Note: the PDK is modified. The flow below ran on ASAP7 with modified .lib files, in which the cells' delays, pin capacitances and power were randomly rescaled. The results are therefore not those of the original ASAP7. The other PDK files (.lef, .gds, wire RC) are unchanged.

--- config.mk ---
export PLATFORM = asap7
export DESIGN_NAME = dg_pc_unit_flat
export DESIGN_NICKNAME = d
export VERILOG_FILES = /design/src/rtl/dg_pc_pkg.sv /design/src/rtl/dg_pc_unit_if.sv /design/src/rtl/dg_ret_stack.sv /design/src/rtl/dg_pc_unit.sv /design/src/flat_wrapper.sv
export SDC_FILE = /design/constraint.sdc
export NUM_CORES = 1
export LEC_CHECK = 0
export BC_NLDM_LIB_FILES = /design/modified/asap7sc7p5t_AO_RVT_FF_nldm_211120.lib /design/modified/asap7sc7p5t_INVBUF_RVT_FF_nldm_220122.lib /design/modified/asap7sc7p5t_OA_RVT_FF_nldm_211120.lib /design/modified/asap7sc7p5t_SIMPLE_RVT_FF_nldm_211120.lib /design/modified/asap7sc7p5t_SEQ_RVT_FF_nldm_220123.lib
export BUFFER_PORTS_ARGS = -buffer_cell BUFx2_ASAP7_75t_R
export CORE_MARGIN = 1.2
export CORE_UTILIZATION = 54
export CORNER = BC
export DETAILED_ROUTE_END_ITERATION = 16
export HOLD_SLACK_MARGIN = 10.0
export PLACE_DENSITY = 0.86
export RECOVER_POWER = 50
export SLEW_MARGIN = 25
export SYNTH_ARGS = -nofsm -noshare
export SYNTH_HDL_FRONTEND = slang
export SYNTH_SLANG_ARGS = --single-unit
--- constraint.sdc ---
# times in ps, capacitances in fF
create_clock -name clk -period 200 [get_ports clk]
set_input_delay 40 -clock clk [delete_from_list [all_inputs] [get_ports clk]]
set_output_delay 40 -clock clk [all_outputs]
set_load 1 [all_outputs]
--- src/rtl/dg_pc_pkg.sv ---
// Shared types and helpers for the DG-series program-counter unit:
// opcode encoding, default feedback taps and the in-page sequence function.
package dg_pc_pkg;

  localparam int unsigned LFSR_MAX_W = 32;
  localparam logic [5:0] DG_DEFAULT_TAPS = 6'b000011;

  typedef enum logic [2:0] {
    OP_SEQ   = 3'd0,
    OP_JMP   = 3'd1,
    OP_CALL  = 3'd2,
    OP_RET   = 3'd3,
    OP_LJMP  = 3'd4,
    OP_LCALL = 3'd5
  } op_e;

  // Shift right, feeding XNOR of the tapped bits into bit w-1; all-ones maps to itself.
  function automatic logic [LFSR_MAX_W-1:0] lfsr_nxt(
    input logic [LFSR_MAX_W-1:0] pl,
    input logic [LFSR_MAX_W-1:0] taps,
    input int unsigned           w
  );
    logic fb;
    fb = ~(^(pl & taps));
    return (pl >> 1) | ({{(LFSR_MAX_W-1){1'b0}}, fb} << (w - 32'd1));
  endfunction

endpackage

--- src/rtl/dg_pc_unit_if.sv ---
// Decoder-side bundle of the program-counter unit: step/op/targets in,
// ROM address and stack status out.
interface dg_pc_unit_if #(
  parameter int unsigned PL_W = 6,
  parameter int unsigned PU_W = 4,
  parameter int unsigned CW   = 3
);

  logic            step;
  logic [2:0]      op;
  logic [PL_W-1:0] tgt_pl;
  logic [PU_W-1:0] tgt_pu;
  logic            clr_flags;
  logic [PU_W+PL_W-1:0] pc;
  logic [CW-1:0]   depth;
  logic            ovf;
  logic            unf;

  modport master (
    output step, op, tgt_pl, tgt_pu, clr_flags,
    input  pc, depth, ovf, unf
  );

  modport slave (
    input  step, op, tgt_pl, tgt_pu, clr_flags,
    output pc, depth, ovf, unf
  );

endinterface

--- src/rtl/dg_ret_stack.sv ---
// Return-address stack: entry 0 is the top, pushes shift down and drop the
// oldest entry when full, pops shift up and zero-fill the bottom slot.
module dg_ret_stack #(
  parameter int unsigned DEPTH = 5,
  parameter int unsigned W     = 10,
  parameter int unsigned CW    = $clog2(DEPTH + 1)
) (
  input  logic          clk,
  input  logic          rst_n,
  input  logic          push_i,
  input  logic          pop_i,
  input  logic [W-1:0]  wdata_i,
  output logic [W-1:0]  top_o,
  output logic [CW-1:0] depth_o,
  output logic          full_o,
  output logic          empty_o
);

  logic [W-1:0]  mem_q [DEPTH];
  logic [W-1:0]  mem_d [DEPTH];
  logic [CW-1:0] depth_q;
  logic [CW-1:0] depth_d;

  assign full_o  = (depth_q == CW'(DEPTH));
  assign empty_o = (depth_q == {CW{1'b0}});
  assign top_o   = mem_q[0];
  assign depth_o = depth_q;

  // Next stack contents and occupancy for one push or one pop.
  always_comb begin
    mem_d   = mem_q;
    depth_d = depth_q;
    if (push_i) begin
      for (int unsigned i = 1; i < DEPTH; i++) begin
        mem_d[i] = mem_q[i-1];
      end
      mem_d[0] = wdata_i;
      if (!full_o) begin
        depth_d = depth_q + CW'(1);
      end else begin
        depth_d = depth_q;
      end
    end else if (pop_i) begin
      for (int unsigned i = 0; i + 1 < DEPTH; i++) begin
        mem_d[i] = mem_q[i+1];
      end
      mem_d[DEPTH-1] = {W{1'b0}};
      if (!empty_o) begin
        depth_d = depth_q - CW'(1);
      end else begin
        depth_d = depth_q;
      end
    end else begin
      mem_d   = mem_q;
      depth_d = depth_q;
    end
  end

  // Stack state register with synchronous clear.
  always_ff @(posedge clk) begin
    if (!rst_n) begin
      for (int unsigned i = 0; i < DEPTH; i++) begin
        mem_q[i] <= {W{1'b0}};
      end
      depth_q <= {CW{1'b0}};
    end else begin
      mem_q   <= mem_d;
      depth_q <= depth_d;
    end
  end

endmodule

--- src/rtl/dg_pc_unit.sv ---
// Program counter for DG-series cores: polynomial in-page counter PL, page
// register PU, op decode, return stack and sticky overflow/underflow flags.
module dg_pc_unit
  import dg_pc_pkg::*;
#(
  parameter int unsigned     PL_W  = 6,
  parameter int unsigned     PU_W  = 4,
  parameter logic [PL_W-1:0] TAPS  = DG_DEFAULT_TAPS,
  parameter int unsigned     DEPTH = 5,
  parameter int unsigned     CW    = $clog2(DEPTH + 1)
) (
  input logic          clk,
  input logic          rst_n,
  dg_pc_unit_if.slave  bus
);

  localparam int unsigned W = PU_W + PL_W;

  logic [PL_W-1:0] pl_q;
  logic [PL_W-1:0] pl_d;
  logic [PL_W-1:0] pl_seq_s;
  logic [PU_W-1:0] pu_q;
  logic [PU_W-1:0] pu_d;
  logic            ovf_q;
  logic            ovf_d;
  logic            unf_q;
  logic            unf_d;
  logic            push_s;
  logic            pop_s;
  logic            full_s;
  logic            empty_s;
  logic [W-1:0]    top_s;
  logic [W-1:0]    ret_addr_s;
  logic [CW-1:0]   depth_s;

  assign pl_seq_s   = PL_W'(lfsr_nxt(LFSR_MAX_W'(pl_q), LFSR_MAX_W'(TAPS), PL_W));
  assign ret_addr_s = {pu_q, pl_seq_s};

  dg_ret_stack #(
    .DEPTH (DEPTH),
    .W     (W),
    .CW    (CW)
  ) u_stack (
    .clk     (clk),
    .rst_n   (rst_n),
    .push_i  (push_s),
    .pop_i   (pop_s),
    .wdata_i (ret_addr_s),
    .top_o   (top_s),
    .depth_o (depth_s),
    .full_o  (full_s),
    .empty_o (empty_s)
  );

  // Op decode: next {PU,PL} and the single stack action for this step.
  always_comb begin
    pl_d   = pl_q;
    pu_d   = pu_q;
    push_s = 1'b0;
    pop_s  = 1'b0;
    if (bus.step) begin
      case (bus.op)
        OP_JMP: begin
          pl_d = bus.tgt_pl;
        end
        OP_LJMP: begin
          pu_d = bus.tgt_pu;
          pl_d = bus.tgt_pl;
        end
        OP_CALL: begin
          push_s = 1'b1;
          pu_d   = {PU_W{1'b1}};
          pl_d   = bus.tgt_pl;
        end
        OP_LCALL: begin
          push_s = 1'b1;
          pu_d   = bus.tgt_pu;
          pl_d   = bus.tgt_pl;
        end
        OP_RET: begin
          pop_s = 1'b1;
          if (empty_s) begin
            pu_d = {PU_W{1'b0}};
            pl_d = {PL_W{1'b0}};
          end else begin
            {pu_d, pl_d} = top_s;
          end
        end
        default: begin
          pl_d = pl_seq_s;
        end
      endcase
    end else begin
      pl_d = pl_q;
      pu_d = pu_q;
    end
  end

  // Sticky flags: a new event in this cycle beats a simultaneous clear.
  always_comb begin
    ovf_d = ovf_q;
    unf_d = unf_q;
    if (push_s && full_s) begin
      ovf_d = 1'b1;
    end else if (bus.clr_flags) begin
      ovf_d = 1'b0;
    end else begin
      ovf_d = ovf_q;
    end
    if (pop_s && empty_s) begin
      unf_d = 1'b1;
    end else if (bus.clr_flags) begin
      unf_d = 1'b0;
    end else begin
      unf_d = unf_q;
    end
  end

  // PC and flag registers with synchronous clear.
  always_ff @(posedge clk) begin
    if (!rst_n) begin
      pl_q  <= {PL_W{1'b0}};
      pu_q  <= {PU_W{1'b0}};
      ovf_q <= 1'b0;
      unf_q <= 1'b0;
    end else begin
      pl_q  <= pl_d;
      pu_q  <= pu_d;
      ovf_q <= ovf_d;
      unf_q <= unf_d;
    end
  end

  assign bus.pc    = {pu_q, pl_q};
  assign bus.depth = depth_s;
  assign bus.ovf   = ovf_q;
  assign bus.unf   = unf_q;

endmodule

--- src/flat_wrapper.sv ---
// flat-port wrapper written by rule: the top's interface ports become plain ports
module dg_pc_unit_flat import dg_pc_pkg::*;
#(
  parameter int unsigned     PL_W  = 6,
  parameter int unsigned     PU_W  = 4,
  parameter logic [PL_W-1:0] TAPS  = DG_DEFAULT_TAPS,
  parameter int unsigned     DEPTH = 5,
  parameter int unsigned     CW    = $clog2(DEPTH + 1)
)
  (clk, rst_n, bus_step, bus_op, bus_tgt_pl, bus_tgt_pu, bus_clr_flags, bus_pc, bus_depth, bus_ovf, bus_unf);
  dg_pc_unit_if #(.PL_W(PL_W), .PU_W(PU_W), .CW(CW)) bus_i ();
  input logic clk;
  input logic rst_n;
  input wire logic [$bits(bus_i.step)-1:0] bus_step;
  input wire logic [$bits(bus_i.op)-1:0] bus_op;
  input wire logic [$bits(bus_i.tgt_pl)-1:0] bus_tgt_pl;
  input wire logic [$bits(bus_i.tgt_pu)-1:0] bus_tgt_pu;
  input wire logic [$bits(bus_i.clr_flags)-1:0] bus_clr_flags;
  output wire logic [$bits(bus_i.pc)-1:0] bus_pc;
  output wire logic [$bits(bus_i.depth)-1:0] bus_depth;
  output wire logic [$bits(bus_i.ovf)-1:0] bus_ovf;
  output wire logic [$bits(bus_i.unf)-1:0] bus_unf;
  assign bus_i.step = bus_step;
  assign bus_i.op = bus_op;
  assign bus_i.tgt_pl = bus_tgt_pl;
  assign bus_i.tgt_pu = bus_tgt_pu;
  assign bus_i.clr_flags = bus_clr_flags;
  assign bus_pc = bus_i.pc;
  assign bus_depth = bus_i.depth;
  assign bus_ovf = bus_i.ovf;
  assign bus_unf = bus_i.unf;
  dg_pc_unit #(.PL_W(PL_W), .PU_W(PU_W), .TAPS(TAPS), .DEPTH(DEPTH), .CW(CW)) u_core (.clk(clk), .rst_n(rst_n), .bus(bus_i));
endmodule
--- asap7_excerpts/config.mk ---
# From asap7/config.mk (excerpt)
# The design's config.mk overrides what is set with ?=.
export DONT_USE_CELLS          = *x1p*_ASAP7* *xp*_ASAP7*
export DONT_USE_CELLS          += SDF* ICG*
export IO_PLACER_H             ?= M4
export IO_PLACER_V             ?= M5
export MIN_ROUTING_LAYER       ?= M2
export MIN_CLK_ROUTING_LAYER   ?= M4
export MAX_ROUTING_LAYER       ?= M7
--- asap7_excerpts/tech.lef ---
# From asap7/lef/asap7_tech_1x_201209.lef (excerpt)
LAYER M1
  TYPE ROUTING ;
  DIRECTION VERTICAL ;
  PITCH 0.036 ;
  WIDTH 0.018 ;
END M1
LAYER M2
  TYPE ROUTING ;
  DIRECTION HORIZONTAL ;
  WIDTH 0.018 ;
  PITCH 0.045 0.036 ;
END M2
LAYER M3
  TYPE ROUTING ;
  DIRECTION VERTICAL ;
  PITCH 0.036 ;
  WIDTH 0.018 ;
END M3
LAYER M4
  TYPE ROUTING ;
  DIRECTION HORIZONTAL ;
  PITCH 0.048 ;
  WIDTH 0.024 ;
END M4
LAYER M5
  TYPE ROUTING ;
  DIRECTION VERTICAL ;
  PITCH 0.048 ;
  WIDTH 0.024 ;
END M5
LAYER M6
  TYPE ROUTING ;
  DIRECTION HORIZONTAL ;
  PITCH 0.064 ;
  WIDTH 0.032 ;
END M6
LAYER M7
  TYPE ROUTING ;
  DIRECTION VERTICAL ;
  PITCH 0.064 ;
  WIDTH 0.032 ;
  TYPE ROUTING ;
  DIRECTION VERTICAL ;
END M7
# From asap7/lef/asap7sc7p5t_28_R_1x_220121a.lef (excerpt)
SITE asap7sc7p5t
  CLASS CORE ;
  SIZE 0.054 BY 0.270 ;
END asap7sc7p5t
--- asap7_excerpts/setRC.tcl ---
# From asap7/setRC.tcl (excerpt)
# Resistance in kohm and capacitance in fF, per um of wire. Final timing uses extracted values instead.
set_layer_rc -layer M2 -resistance 4.62311E-02 -capacitance 1.84542E-01
set_layer_rc -layer M3 -resistance 3.63251E-02 -capacitance 1.53955E-01
set_layer_rc -layer M4 -resistance 2.03083E-02 -capacitance 1.89434E-01
set_layer_rc -layer M5 -resistance 1.93005E-02 -capacitance 1.71593E-01
set_layer_rc -layer M6 -resistance 1.18619E-02 -capacitance 1.76146E-01
set_layer_rc -layer M7 -resistance 1.25311E-02 -capacitance 1.47030E-01
set_wire_rc -signal -resistance 3.23151E-02 -capacitance 1.73323E-01
set_wire_rc -clock -resistance 5.13971E-02 -capacitance 1.44549E-01
--- asap7_excerpts/modified/cells.lib ---
/* modified .lib (not the original values) */
/* An excerpt, not the whole library; the values are the modified ones that the flow read. It holds,
   for a selection of cell families, the type with the most instances after synthesis. Some cells of
   the worst setup path after synthesis are included. Delay tables are given for some arcs of that
   path, cut to the rows and columns near its slews and loads. Of an arc's conditions, only those
   that set its delay on the path are kept. Further tables are examples, with their first few index
   points only. All files have the units and conditions of the first. Other cells, attributes and
   tables are omitted. */
/* /design/modified/asap7sc7p5t_AO_RVT_FF_nldm_211120.lib (modified) */
library (asap7sc7p5t_AO_RVT_FF_nldm_211120) {
  delay_model : table_lookup;
  capacitive_load_unit (1,ff);
  leakage_power_unit : "1pW";
  time_unit : "1ps";
  voltage_unit : "1V";
  input_threshold_pct_fall : 50;
  input_threshold_pct_rise : 50;
  nom_voltage : 0.77;
  output_threshold_pct_fall : 50;
  output_threshold_pct_rise : 50;
  slew_lower_threshold_pct_fall : 10;
  slew_lower_threshold_pct_rise : 10;
  slew_upper_threshold_pct_fall : 90;
  slew_upper_threshold_pct_rise : 90;
  lu_table_template (delay_template_7x7_x1) {
    variable_1 : input_net_transition;
    variable_2 : total_output_net_capacitance;
  }
  cell (AO21x1_ASAP7_75t_R) {
    area : 0.08748;
    leakage_power () {
      value : 39.3672;
    }
    pin (Y) {
      direction : output;
      function : "(A1 * A2) + (B)";
      timing () {
        related_pin : "B";
        timing_sense : positive_unate;
        timing_type : combinational;
        when : "(!A1 * A2)";
        cell_rise (delay_template_7x7_x1) {
          index_1 ("10, 20");
          index_2 ("0.72, 1.44");
          values ( \
            "8.99217, 10.5932", \
            "10.6045, 12.2387" \
          );
        }
      }
    }
    pin (A1) {
      direction : input;
      capacitance : 0.675809;
      rise_capacitance : 0.675809;
      fall_capacitance : 0.666641;
    }
    pin (A2) {
      direction : input;
      capacitance : 0.691249;
      rise_capacitance : 0.691249;
      fall_capacitance : 0.691061;
    }
    pin (B) {
      direction : input;
      capacitance : 0.691565;
      rise_capacitance : 0.683232;
      fall_capacitance : 0.691565;
    }
  }
}
/* /design/modified/asap7sc7p5t_INVBUF_RVT_FF_nldm_220122.lib (modified) */
library (asap7sc7p5t_INVBUF_RVT_FF_nldm_211120) {
  lu_table_template (delay_template_7x7_x1) {
    variable_1 : input_net_transition;
    variable_2 : total_output_net_capacitance;
  }
  cell (BUFx2_ASAP7_75t_R) {
    area : 0.0729;
    leakage_power () {
      value : 62.6246;
    }
    pin (Y) {
      direction : output;
      function : "A";
    }
    pin (A) {
      direction : input;
      capacitance : 0.82517;
      rise_capacitance : 0.82517;
      fall_capacitance : 0.82469;
    }
  }
  cell (BUFx3_ASAP7_75t_R) {
    area : 0.08748;
    pin (Y) {
      direction : output;
      function : "A";
      timing () {
        related_pin : "A";
        timing_sense : positive_unate;
        timing_type : combinational;
        cell_fall (delay_template_7x7_x1) {
          index_1 ("5, 10");
          index_2 ("5.76, 11.52");
          values ( \
            "8.91113, 11.5019", \
            "9.77962, 12.3714" \
          );
        }
      }
    }
    pin (A) {
      direction : input;
      capacitance : 0.991724;
      rise_capacitance : 0.991513;
      fall_capacitance : 0.991724;
    }
  }
  cell (INVx1_ASAP7_75t_R) {
    area : 0.04374;
    leakage_power () {
      value : 15.0035;
    }
    pin (Y) {
      direction : output;
      function : "!A";
      timing () {
        related_pin : "A";
        timing_sense : negative_unate;
        timing_type : combinational;
        cell_fall (delay_template_7x7_x1) {
          index_1 ("10, 20, 40, 80");
          index_2 ("0.72, 1.44");
          values ( \
            "4.31461, 5.7938", \
            "5.43222, 7.41695", \
            "6.82624, 9.50219", \
            "8.47245, 12.0632" \
          );
        }
      }
    }
    pin (A) {
      direction : input;
      capacitance : 0.950365;
      rise_capacitance : 0.950312;
      fall_capacitance : 0.950365;
    }
  }
}
/* /design/modified/asap7sc7p5t_OA_RVT_FF_nldm_211120.lib (modified) */
library (asap7sc7p5t_OA_RVT_FF_nldm_211120) {
  lu_table_template (delay_template_7x7_x1) {
    variable_1 : input_net_transition;
    variable_2 : total_output_net_capacitance;
  }
  power_lut_template (power_template_7x7_x1) {
    variable_1 : input_transition_time;
    variable_2 : total_output_net_capacitance;
  }
  cell (OA21x2_ASAP7_75t_R) {
    area : 0.10206;
    leakage_power () {
      value : 46.1733;
    }
    pin (Y) {
      direction : output;
      function : "(A1 * B) + (A2 * B)";
      timing () {
        related_pin : "A2";
        timing_sense : positive_unate;
        timing_type : combinational;
        cell_rise (delay_template_7x7_x1) {
          index_1 ("5, 10");
          index_2 ("5.76, 11.52, 23.04");
          values ( \
            "22.3459, 30.3637, 45.8542", \
            "23.7327, 31.7623, 47.2668" \
          );
        }
      }
      internal_power () {
        related_pin : "B";
        when : "(!A1 * A2)";
        rise_power (power_template_7x7_x1) {
          index_1 ("5, 10, 20");
          index_2 ("1.44, 2.88, 5.76");
          values ( \
            "0.234366, 0.245212, 0.257298", \
            "0.227998, 0.238124, 0.250852", \
            "0.222864, 0.23011, 0.234574" \
          );
        }
      }
    }
    pin (A1) {
      direction : input;
      capacitance : 0.636908;
      rise_capacitance : 0.628424;
      fall_capacitance : 0.636908;
    }
    pin (A2) {
      direction : input;
      capacitance : 0.667945;
      rise_capacitance : 0.667945;
      fall_capacitance : 0.667874;
    }
    pin (B) {
      direction : input;
      capacitance : 0.655411;
      rise_capacitance : 0.655411;
      fall_capacitance : 0.64813;
    }
  }
}
/* /design/modified/asap7sc7p5t_SIMPLE_RVT_FF_nldm_211120.lib (modified) */
library (asap7sc7p5t_SIMPLE_RVT_FF_nldm_250407) {
  lu_table_template (delay_template_7x7) {
    variable_1 : input_net_transition;
    variable_2 : total_output_net_capacitance;
  }
  power_lut_template (power_template_7x7) {
    variable_1 : input_transition_time;
    variable_2 : total_output_net_capacitance;
  }
  cell (AND3x1_ASAP7_75t_R) {
    area : 0.08748;
    cell_leakage_power : 43.2031;
    leakage_power () {
      value : 43.2031;
    }
    pin (Y) {
      direction : output;
      function : "(A * B * C)";
    }
    pin (A) {
      direction : input;
      capacitance : 0.712121;
      rise_capacitance : 0.71114;
      fall_capacitance : 0.712121;
    }
    pin (B) {
      direction : input;
      capacitance : 0.667567;
      rise_capacitance : 0.667567;
      fall_capacitance : 0.655391;
    }
    pin (C) {
      direction : input;
      capacitance : 0.703505;
      rise_capacitance : 0.703505;
      fall_capacitance : 0.690491;
    }
  }
  cell (AND4x1_ASAP7_75t_R) {
    area : 0.10206;
    pin (Y) {
      direction : output;
      function : "(A * B * C * D)";
      timing () {
        related_pin : "D";
        timing_sense : positive_unate;
        timing_type : combinational;
        cell_rise (delay_template_7x7) {
          index_1 ("5, 10");
          index_2 ("0.72, 1.44");
          values ( \
            "20.6791, 23.4507", \
            "21.2521, 24.0211" \
          );
        }
      }
    }
    pin (A) {
      direction : input;
      capacitance : 0.716773;
      rise_capacitance : 0.715463;
      fall_capacitance : 0.716773;
    }
    pin (B) {
      direction : input;
      capacitance : 0.669106;
      rise_capacitance : 0.669106;
      fall_capacitance : 0.657614;
    }
    pin (C) {
      direction : input;
      capacitance : 0.667201;
      rise_capacitance : 0.667201;
      fall_capacitance : 0.654689;
    }
    pin (D) {
      direction : input;
      capacitance : 0.686761;
      rise_capacitance : 0.686761;
      fall_capacitance : 0.673454;
    }
  }
  cell (FAx1_ASAP7_75t_R) {
    area : 0.20412;
    cell_leakage_power : 95.9838;
    leakage_power () {
      value : 95.9838;
    }
    pin (CON) {
      direction : output;
      function : "(!A * !B) + (!A * !CI) + (!B * !CI)";
      timing () {
        related_pin : "CI";
        timing_sense : negative_unate;
        timing_type : combinational;
        when : "(!A * B)";
        cell_rise (delay_template_7x7) {
          index_1 ("20, 40");
          index_2 ("1.44, 2.88, 5.76");
          values ( \
            "16.1851, 21.8338, 32.9616", \
            "20.548, 26.5328, 37.6657" \
          );
        }
      }
    }
    pin (SN) {
      direction : output;
      function : "(A * B * !CI) + (A * !B * CI) + (!A * B * CI) + (!A * !B * !CI)";
    }
    pin (A) {
      direction : input;
      capacitance : 2.57453;
      rise_capacitance : 2.57453;
      fall_capacitance : 2.57216;
    }
    pin (B) {
      direction : input;
      capacitance : 2.82489;
      rise_capacitance : 2.82077;
      fall_capacitance : 2.82489;
    }
    pin (CI) {
      direction : input;
      capacitance : 2.08063;
      rise_capacitance : 2.07779;
      fall_capacitance : 2.08063;
    }
  }
  cell (NAND2x1_ASAP7_75t_R) {
    area : 0.08748;
    cell_leakage_power : 53.3066;
    leakage_power () {
      value : 53.3066;
    }
    pin (Y) {
      direction : output;
      function : "(!A) + (!B)";
      timing () {
        related_pin : "B";
        timing_sense : negative_unate;
        timing_type : combinational;
        cell_rise (delay_template_7x7) {
          index_1 ("10, 20");
          index_2 ("0.72, 1.44, 2.88");
          values ( \
            "5.61879, 7.1398, 10.0009", \
            "7.23326, 9.2448, 12.4307" \
          );
        }
      }
    }
    pin (A) {
      direction : input;
      capacitance : 1.61847;
      rise_capacitance : 1.61847;
      fall_capacitance : 1.56797;
    }
    pin (B) {
      direction : input;
      capacitance : 1.62082;
      rise_capacitance : 1.61841;
      fall_capacitance : 1.62082;
    }
  }
  cell (NOR2x1_ASAP7_75t_R) {
    area : 0.08748;
    cell_leakage_power : 24.7714;
    leakage_power () {
      value : 24.7714;
    }
    pin (Y) {
      direction : output;
      function : "(!A * !B)";
      internal_power () {
        related_pin : "B";
        rise_power (power_template_7x7) {
          index_1 ("5, 10, 20");
          index_2 ("0.72, 1.44");
          values ( \
            "0.821716, 0.840705", \
            "0.800602, 0.816351", \
            "0.796871, 0.804862" \
          );
        }
      }
    }
    pin (A) {
      direction : input;
      capacitance : 1.39448;
      rise_capacitance : 1.34752;
      fall_capacitance : 1.39448;
    }
    pin (B) {
      direction : input;
      capacitance : 1.41336;
      rise_capacitance : 1.41336;
      fall_capacitance : 1.41085;
    }
  }
  cell (NOR2x2_ASAP7_75t_R) {
    area : 0.1458;
    pin (Y) {
      direction : output;
      function : "(!A * !B)";
      timing () {
        related_pin : "B";
        timing_sense : negative_unate;
        timing_type : combinational;
        cell_rise (delay_template_7x7) {
          index_1 ("10, 20");
          index_2 ("1.44, 2.88");
          values ( \
            "4.03939, 5.17294", \
            "4.99906, 6.50057" \
          );
        }
      }
    }
    pin (A) {
      direction : input;
      capacitance : 2.69864;
      rise_capacitance : 2.60964;
      fall_capacitance : 2.69864;
    }
    pin (B) {
      direction : input;
      capacitance : 2.85002;
      rise_capacitance : 2.85002;
      fall_capacitance : 2.84462;
    }
  }
  cell (OR3x1_ASAP7_75t_R) {
    area : 0.08748;
    cell_leakage_power : 48.0524;
    leakage_power () {
      value : 48.0524;
    }
    pin (Y) {
      direction : output;
      function : "(A) + (B) + (C)";
    }
    pin (A) {
      direction : input;
      capacitance : 0.862877;
      rise_capacitance : 0.862877;
      fall_capacitance : 0.861256;
    }
    pin (B) {
      direction : input;
      capacitance : 0.809407;
      rise_capacitance : 0.793927;
      fall_capacitance : 0.809407;
    }
    pin (C) {
      direction : input;
      capacitance : 0.853074;
      rise_capacitance : 0.835775;
      fall_capacitance : 0.853074;
    }
  }
  cell (OR5x1_ASAP7_75t_R) {
    area : 0.11664;
    pin (Y) {
      direction : output;
      function : "(A) + (B) + (C) + (D) + (E)";
      timing () {
        related_pin : "C";
        timing_sense : positive_unate;
        timing_type : combinational;
        cell_fall (delay_template_7x7) {
          index_1 ("5, 10, 20");
          index_2 ("0.72, 1.44, 2.88, 5.76");
          values ( \
            "18.7325, 20.736, 23.9837, 29.3347", \
            "19.3281, 21.3304, 24.5759, 29.928", \
            "20.4587, 22.4592, 25.7033, 31.0562" \
          );
        }
      }
    }
    pin (A) {
      direction : input;
      capacitance : 0.748889;
      rise_capacitance : 0.748889;
      fall_capacitance : 0.746376;
    }
    pin (B) {
      direction : input;
      capacitance : 0.689671;
      rise_capacitance : 0.674631;
      fall_capacitance : 0.689671;
    }
    pin (C) {
      direction : input;
      capacitance : 0.687026;
      rise_capacitance : 0.671256;
      fall_capacitance : 0.687026;
    }
    pin (D) {
      direction : input;
      capacitance : 0.687562;
      rise_capacitance : 0.670567;
      fall_capacitance : 0.687562;
    }
    pin (E) {
      direction : input;
      capacitance : 0.741377;
      rise_capacitance : 0.723299;
      fall_capacitance : 0.741377;
    }
  }
  cell (XNOR2x2_ASAP7_75t_R) {
    area : 0.16038;
    cell_leakage_power : 61.746;
    leakage_power () {
      value : 61.746;
    }
    pin (Y) {
      direction : output;
      function : "(A * B) + (!A * !B)";
      timing () {
        related_pin : "A";
        timing_sense : non_unate;
        timing_type : combinational;
        cell_rise (delay_template_7x7) {
          index_1 ("5, 10, 20");
          index_2 ("1.44, 2.88");
          values ( \
            "18.2471, 20.2424", \
            "19.2638, 21.2639", \
            "21.0434, 23.0409" \
          );
        }
      }
    }
    pin (A) {
      direction : input;
      capacitance : 1.09306;
      rise_capacitance : 1.08659;
      fall_capacitance : 1.09306;
    }
    pin (B) {
      direction : input;
      capacitance : 1.02448;
      rise_capacitance : 1.02448;
      fall_capacitance : 0.927399;
    }
  }
}
/* /design/modified/asap7sc7p5t_SEQ_RVT_FF_nldm_220123.lib (modified) */
library (asap7sc7p5t_SEQ_RVT_FF_nldm_220123) {
  lu_table_template (delay_template_7x7) {
    variable_1 : input_net_transition;
    variable_2 : total_output_net_capacitance;
  }
  power_lut_template (passive_power_template_7x1) {
    variable_1 : input_transition_time;
  }
  cell (DFFHQNx1_ASAP7_75t_R) {
    area : 0.2916;
    leakage_power () {
      value : 78.363;
    }
    pin (QN) {
      direction : output;
      function : "IQN";
      timing () {
        related_pin : "CLK";
        timing_sense : non_unate;
        timing_type : rising_edge;
        cell_rise (delay_template_7x7) {
          index_1 ("5, 10, 20");
          index_2 ("0.72, 1.44");
          values ( \
            "30.0419, 33.0067", \
            "31.4417, 34.3712", \
            "33.7236, 36.6902" \
          );
        }
      }
    }
    pin (CLK) {
      direction : input;
      capacitance : 0.741254;
      rise_capacitance : 0.734778;
      fall_capacitance : 0.741254;
      internal_power () {
        when : "(!D * !QN)";
        fall_power (passive_power_template_7x1) {
          index_1 ("5, 10");
          values ( \
            "0.715339, 0.709565" \
          );
        }
      }
    }
    pin (D) {
      direction : input;
      capacitance : 0.882317;
      rise_capacitance : 0.882317;
      fall_capacitance : 0.879344;
    }
    ff (IQN,IQNN) {
      clocked_on : "CLK";
      next_state : "!D";
    }
  }
}
Results with the modified .lib:
* Cells and area after synthesis, for the excerpt's cell types
Instances and area:
- DFFHQNx1 | number 65, area 18.954 sq um
- NOR2x1 | number 60, area 5.249 sq um
- OA21x2 | number 51, area 5.205 sq um
- INVx1 | number 36, area 1.575 sq um
- BUFx2 | number 21, area 1.531 sq um
- AND3x1 | number 12, area 1.050 sq um
- NAND2x1 | number 12, area 1.050 sq um
- AO21x1 | number 10, area 0.875 sq um
- BUFx3 | number 6, area 0.525 sq um
- OR3x1 | number 4, area 0.350 sq um
- XNOR2x2 | number 2, area 0.321 sq um
- AND4x1 | number 2, area 0.204 sq um
- FAx1 | number 1, area 0.204 sq um
- NOR2x2 | number 1, area 0.146 sq um
- OR5x1 | number 1, area 0.117 sq um
- other types (13) | number 77, area 9.929 sq um
- total | number 361, area 47.283 sq um

* Cell delays on the worst setup path before layout
No wires, ideal clock.
Start of the path: path type input port to flip-flop, arrival at the input port 40.0 ps
Arc by arc:
- BUFx3 | pins A to Y, edge in and out fall to fall, slew at the input 0.0 ps, load capacitance 10.63 fF, cell delay 10.2 ps
- NOR2x2 | pins B to Y, edge in and out fall to rise, slew at the input 11.1 ps, load capacitance 2.34 fF, cell delay 4.9 ps
- AND2x2 | pins B to Y, edge in and out rise to rise, slew at the input 6.3 ps, load capacitance 1.53 fF, cell delay 14.5 ps
- OA21x2 | pins A2 to Y, edge in and out rise to rise, slew at the input 8.3 ps, load capacitance 6.04 fF, cell delay 23.7 ps
- INVx3 | pins A to Y, edge in and out rise to fall, slew at the input 22.2 ps, load capacitance 8.15 fF, cell delay 10.3 ps
- BUFx2 | pins A to Y, edge in and out fall to fall, slew at the input 13.3 ps, load capacitance 13.93 fF, cell delay 17.2 ps
- FAx1 | pins CI to CON, edge in and out fall to rise, slew at the input 20.0 ps, load capacitance 1.75 fF, cell delay 17.4 ps
- INVx1 | pins A to Y, edge in and out rise to fall, slew at the input 27.2 ps, load capacitance 1.35 fF, cell delay 7.9 ps
- OR5x1 | pins C to Y, edge in and out fall to fall, slew at the input 9.6 ps, load capacitance 2.38 fF, cell delay 23.4 ps
- NAND2x1 | pins B to Y, edge in and out fall to rise, slew at the input 12.7 ps, load capacitance 0.68 fF, cell delay 6.0 ps
- AO21x1 | pins B to Y, edge in and out rise to rise, slew at the input 11.2 ps, load capacitance 0.69 fF, cell delay 9.1 ps
- AND4x1 | pins D to Y, edge in and out rise to rise, slew at the input 6.1 ps, load capacitance 0.88 fF, cell delay 21.4 ps
End of the path: arrival 205.9 ps, required time 186.5 ps, setup slack -19.4 ps

Results with the modified .lib:
==> flow_summary.ini <==
[outcome]
status = complete, no violations

[setup_path]
reg2reg_slack_ps = 50
critPathMaxStageDelay_ps = 56
cp_max_fo = 63
endpoint_kind = flop
slowest_stage = OA211x2
crit_chain = BUFx2 > INVx1 > AND3x1 > OA21x2 > INVx3 > BUFx6f > OA211x2 > OA21x2
cp.required_ps = 223
crit_path_frequent_cell = OA21x2
arrival_ps = 223
worstSetupPathType = in -> reg
start_kind = primary input

[logic_synthesis]
syn_inst = 361
synth_compound_area_share_pct = 31.51
ys_seq_elements = 65
yosysWarnings = 1
synth_fp_nets = 379
avgSynthCellArea_um2 = 0.1310
synth-xor-area-share_pct = 0.6784
synth-simple-area-share_pct = 19.33
ys_types = 28
yosysSeqAreaShare_pct = 40.09
netlist.area_leader.share_pct = 40.09
yosys.area.top_type = DFFHQNx1
synth_comb_area_leader = compound AO/OA/AOI/OAI gates
synthTopCellsByArea = DFFHQNx1 40%, OAI22x1 11%, NOR2x1 11%
synth_area_um2 = 47.28
synth-adder-area-share_pct = 0.4317

[floorplan]
ios = 32
die_h_um = 11.76
initial_core_util_pct = 55.45
fp.dieW_um = 11.76
core_area_um2 = 85.26
fp-row-count = 34
die_area_um2 = 138.2

[routing]
drt-initial-drc-count = 141
m2_length_um = 342
drc = 0
ant_nets = 0
wl_per_cell_um = 1.777
dr_wl_m3_um = 397
m4_length_um = 66
vias = 3275
first_pass_iters = 3
drt-total-wl_um = 821
routed_via_density = 7.089

[cts]
cts_sinks = 65
clockBufferDepth = 2
cts_resized = 0
cts_made_buffers = 9
clk_pin_slew_worst_paths_ps = 17
htreeDepth = 3
root_buffer = BUFx2
cts_hold_buf = 0
tritoncts = done
clock_latency_ps = 27
cts_setup_buffers = 0

[timing]
max_freq_mhz = 5006
hold_viol_final = 0
clock_skew_ps = 2.965
finalMaxSlewViolations = 0
rsz0062_at_grt = false
relSlewSlack_pct = 56.41
finalSetupViolations = 0
worst_pin_slew_ps = 139.5
period_minus_slack_ps = 199.8
setup_ws_ps = 0.2491
final.period_utilization_pct = 99.88

[layout]
fillers = 403
drive_gt1_share_pct = 34.26
nNetsFinal = 407
antenna_cells = 0
final_cells = 462
syn2layout_area_growth_pct = 10.76
fin_area_um2 = 52.37

[pwr]
p_total_mw = 1.062
irDropWorstVdd_mv = 5.541
power.density_mw_per_mm2 = 20280
leakagePower_nw = 16.14

[placement]
placed_cells = 446
place_congestion = 0.5559
pre_cts_ws_ps = 1.943
dpl.hpwl_um = 565
port_buffers = 31
place_area_um2 = 50.84

[global_route]
grt_pass1_wl_mm = 1.380
grt_usage_pct = 7.518
grt_pass1_vias = 3006
grt_max_degree = 64
grt-ovfl-total = 0

[worst_hold_path]
min_path_type = in -> reg

[flow_run]
drv_cap = 0
cell type report:
class,count,area [um2],share of cell area (%)
clock buffer,16,1.662,3.174
inverter,38,1.691,3.229
timing repair buffer,44,3.455,6.598
sequential,65,18.95,36.19
multi-input combinational,231,24.63,47.02
tap,68,1.983,3.786
stage by stage:
stage,hold WS [ps],TNS (ps),utilization [%]
after CTS,32.57,0,61.58
after global routing,31.12,0,61.42
after floorplan,40.82,-1.988,-
after detailed placement,43.77,0,59.63
after global placement,42.61,0,59.63
final,32.94,0,61.42
flip-flops by register name (all words and copies together), names as in the netlist:
signal	flops
u_core.u_stack.mem_q	40
u_core.u_stack.top_o	10
u_core.pl_q	6
u_core.pu_q	4
u_core.u_stack.depth_o	3
u_core.bus.ovf	1
u_core.bus.unf	1
where the power goes:
group / internal, mW / switching, mW
clock network: 0.180 / 0.230
logic: 0.0613 / 0.0834
registers: 0.493 / 0.0147
path summary, 6_finish.rpt:
check | startpoint | end | cells after the start
worst max-delay path | bus_op[1] | u_core.u_stack.mem_q[10] | 8
worst min-delay path | bus_tgt_pl[4] | u_core.pl_q[4] | 3
worst max register to register | u_core.u_stack.depth_o[0] | u_core.u_stack.depth_o[2] | 7
worst min register to register | u_core.pl_q[4] | u_core.pl_q[4] | 2
metal layers:
| layer | part of all wire [%] | GRT usage, % | vias up |
|---|---|---|---|
| M7 | 0 | 0 | - |
| M6 | 0 | 0 | 0 |
| M5 | 1.7 | 2.074 | 0 |
| M4 | 8.0 | 2.269 | 19 |
| M3 | 48 | 14.31 | 186 |
| M2 | 42 | 18.04 | 1772 |
| M1 | - | - | 1298 |
cells in the mapped netlist:
master,n
AO32x1,5
AO22x1,1
BUFx3,6
AO33x2,1
OR2x2,1
OR3x1,4
DFFHQNx1,65
OR5x1,1
NAND2x1,12
AO221x1,6
OR4x1,1
FAx1,1
AOI211x1,1
BUFx2,21
OA21x2,51
NOR2x1,60
INVx1,36
OA211x2,9
AO21x1,10
INVx3,1
AND3x1,12
OAI22x1,37
INVx2,1
OAI21x1,4
XNOR2x2,2
AND2x2,9
AND4x1,2
NOR2x2,1
layout by cell type (no fill, tap or decap), types with 9 or more instances in the layout:
cell	n
INVx1	37
NAND2x1	12
AO21x1	10
AND3x1	12
NOR2x1	60
BUFx2	45
OAI22x1	37
OA211x2	9
OA21x2	51
DFFHQNx1	65
logic make-up after synthesis:
family	after synthesis
adder cells (fa/ha/maj)	1
flip-flops	65
XOR/XNOR	2
buffers and inverters	65
AND/OR/NAND/NOR	103
AO/OA/AOI/OAI	125
critical path, delay by kind of cell:
family / cells / cell delay, ps
AO/OA/AOI/OAI: 3 / 95
AND/OR/NAND/NOR: 1 / 20
buffers and inverters: 4 / 35
No activity file was read; power rests on OpenSTA's default activity.
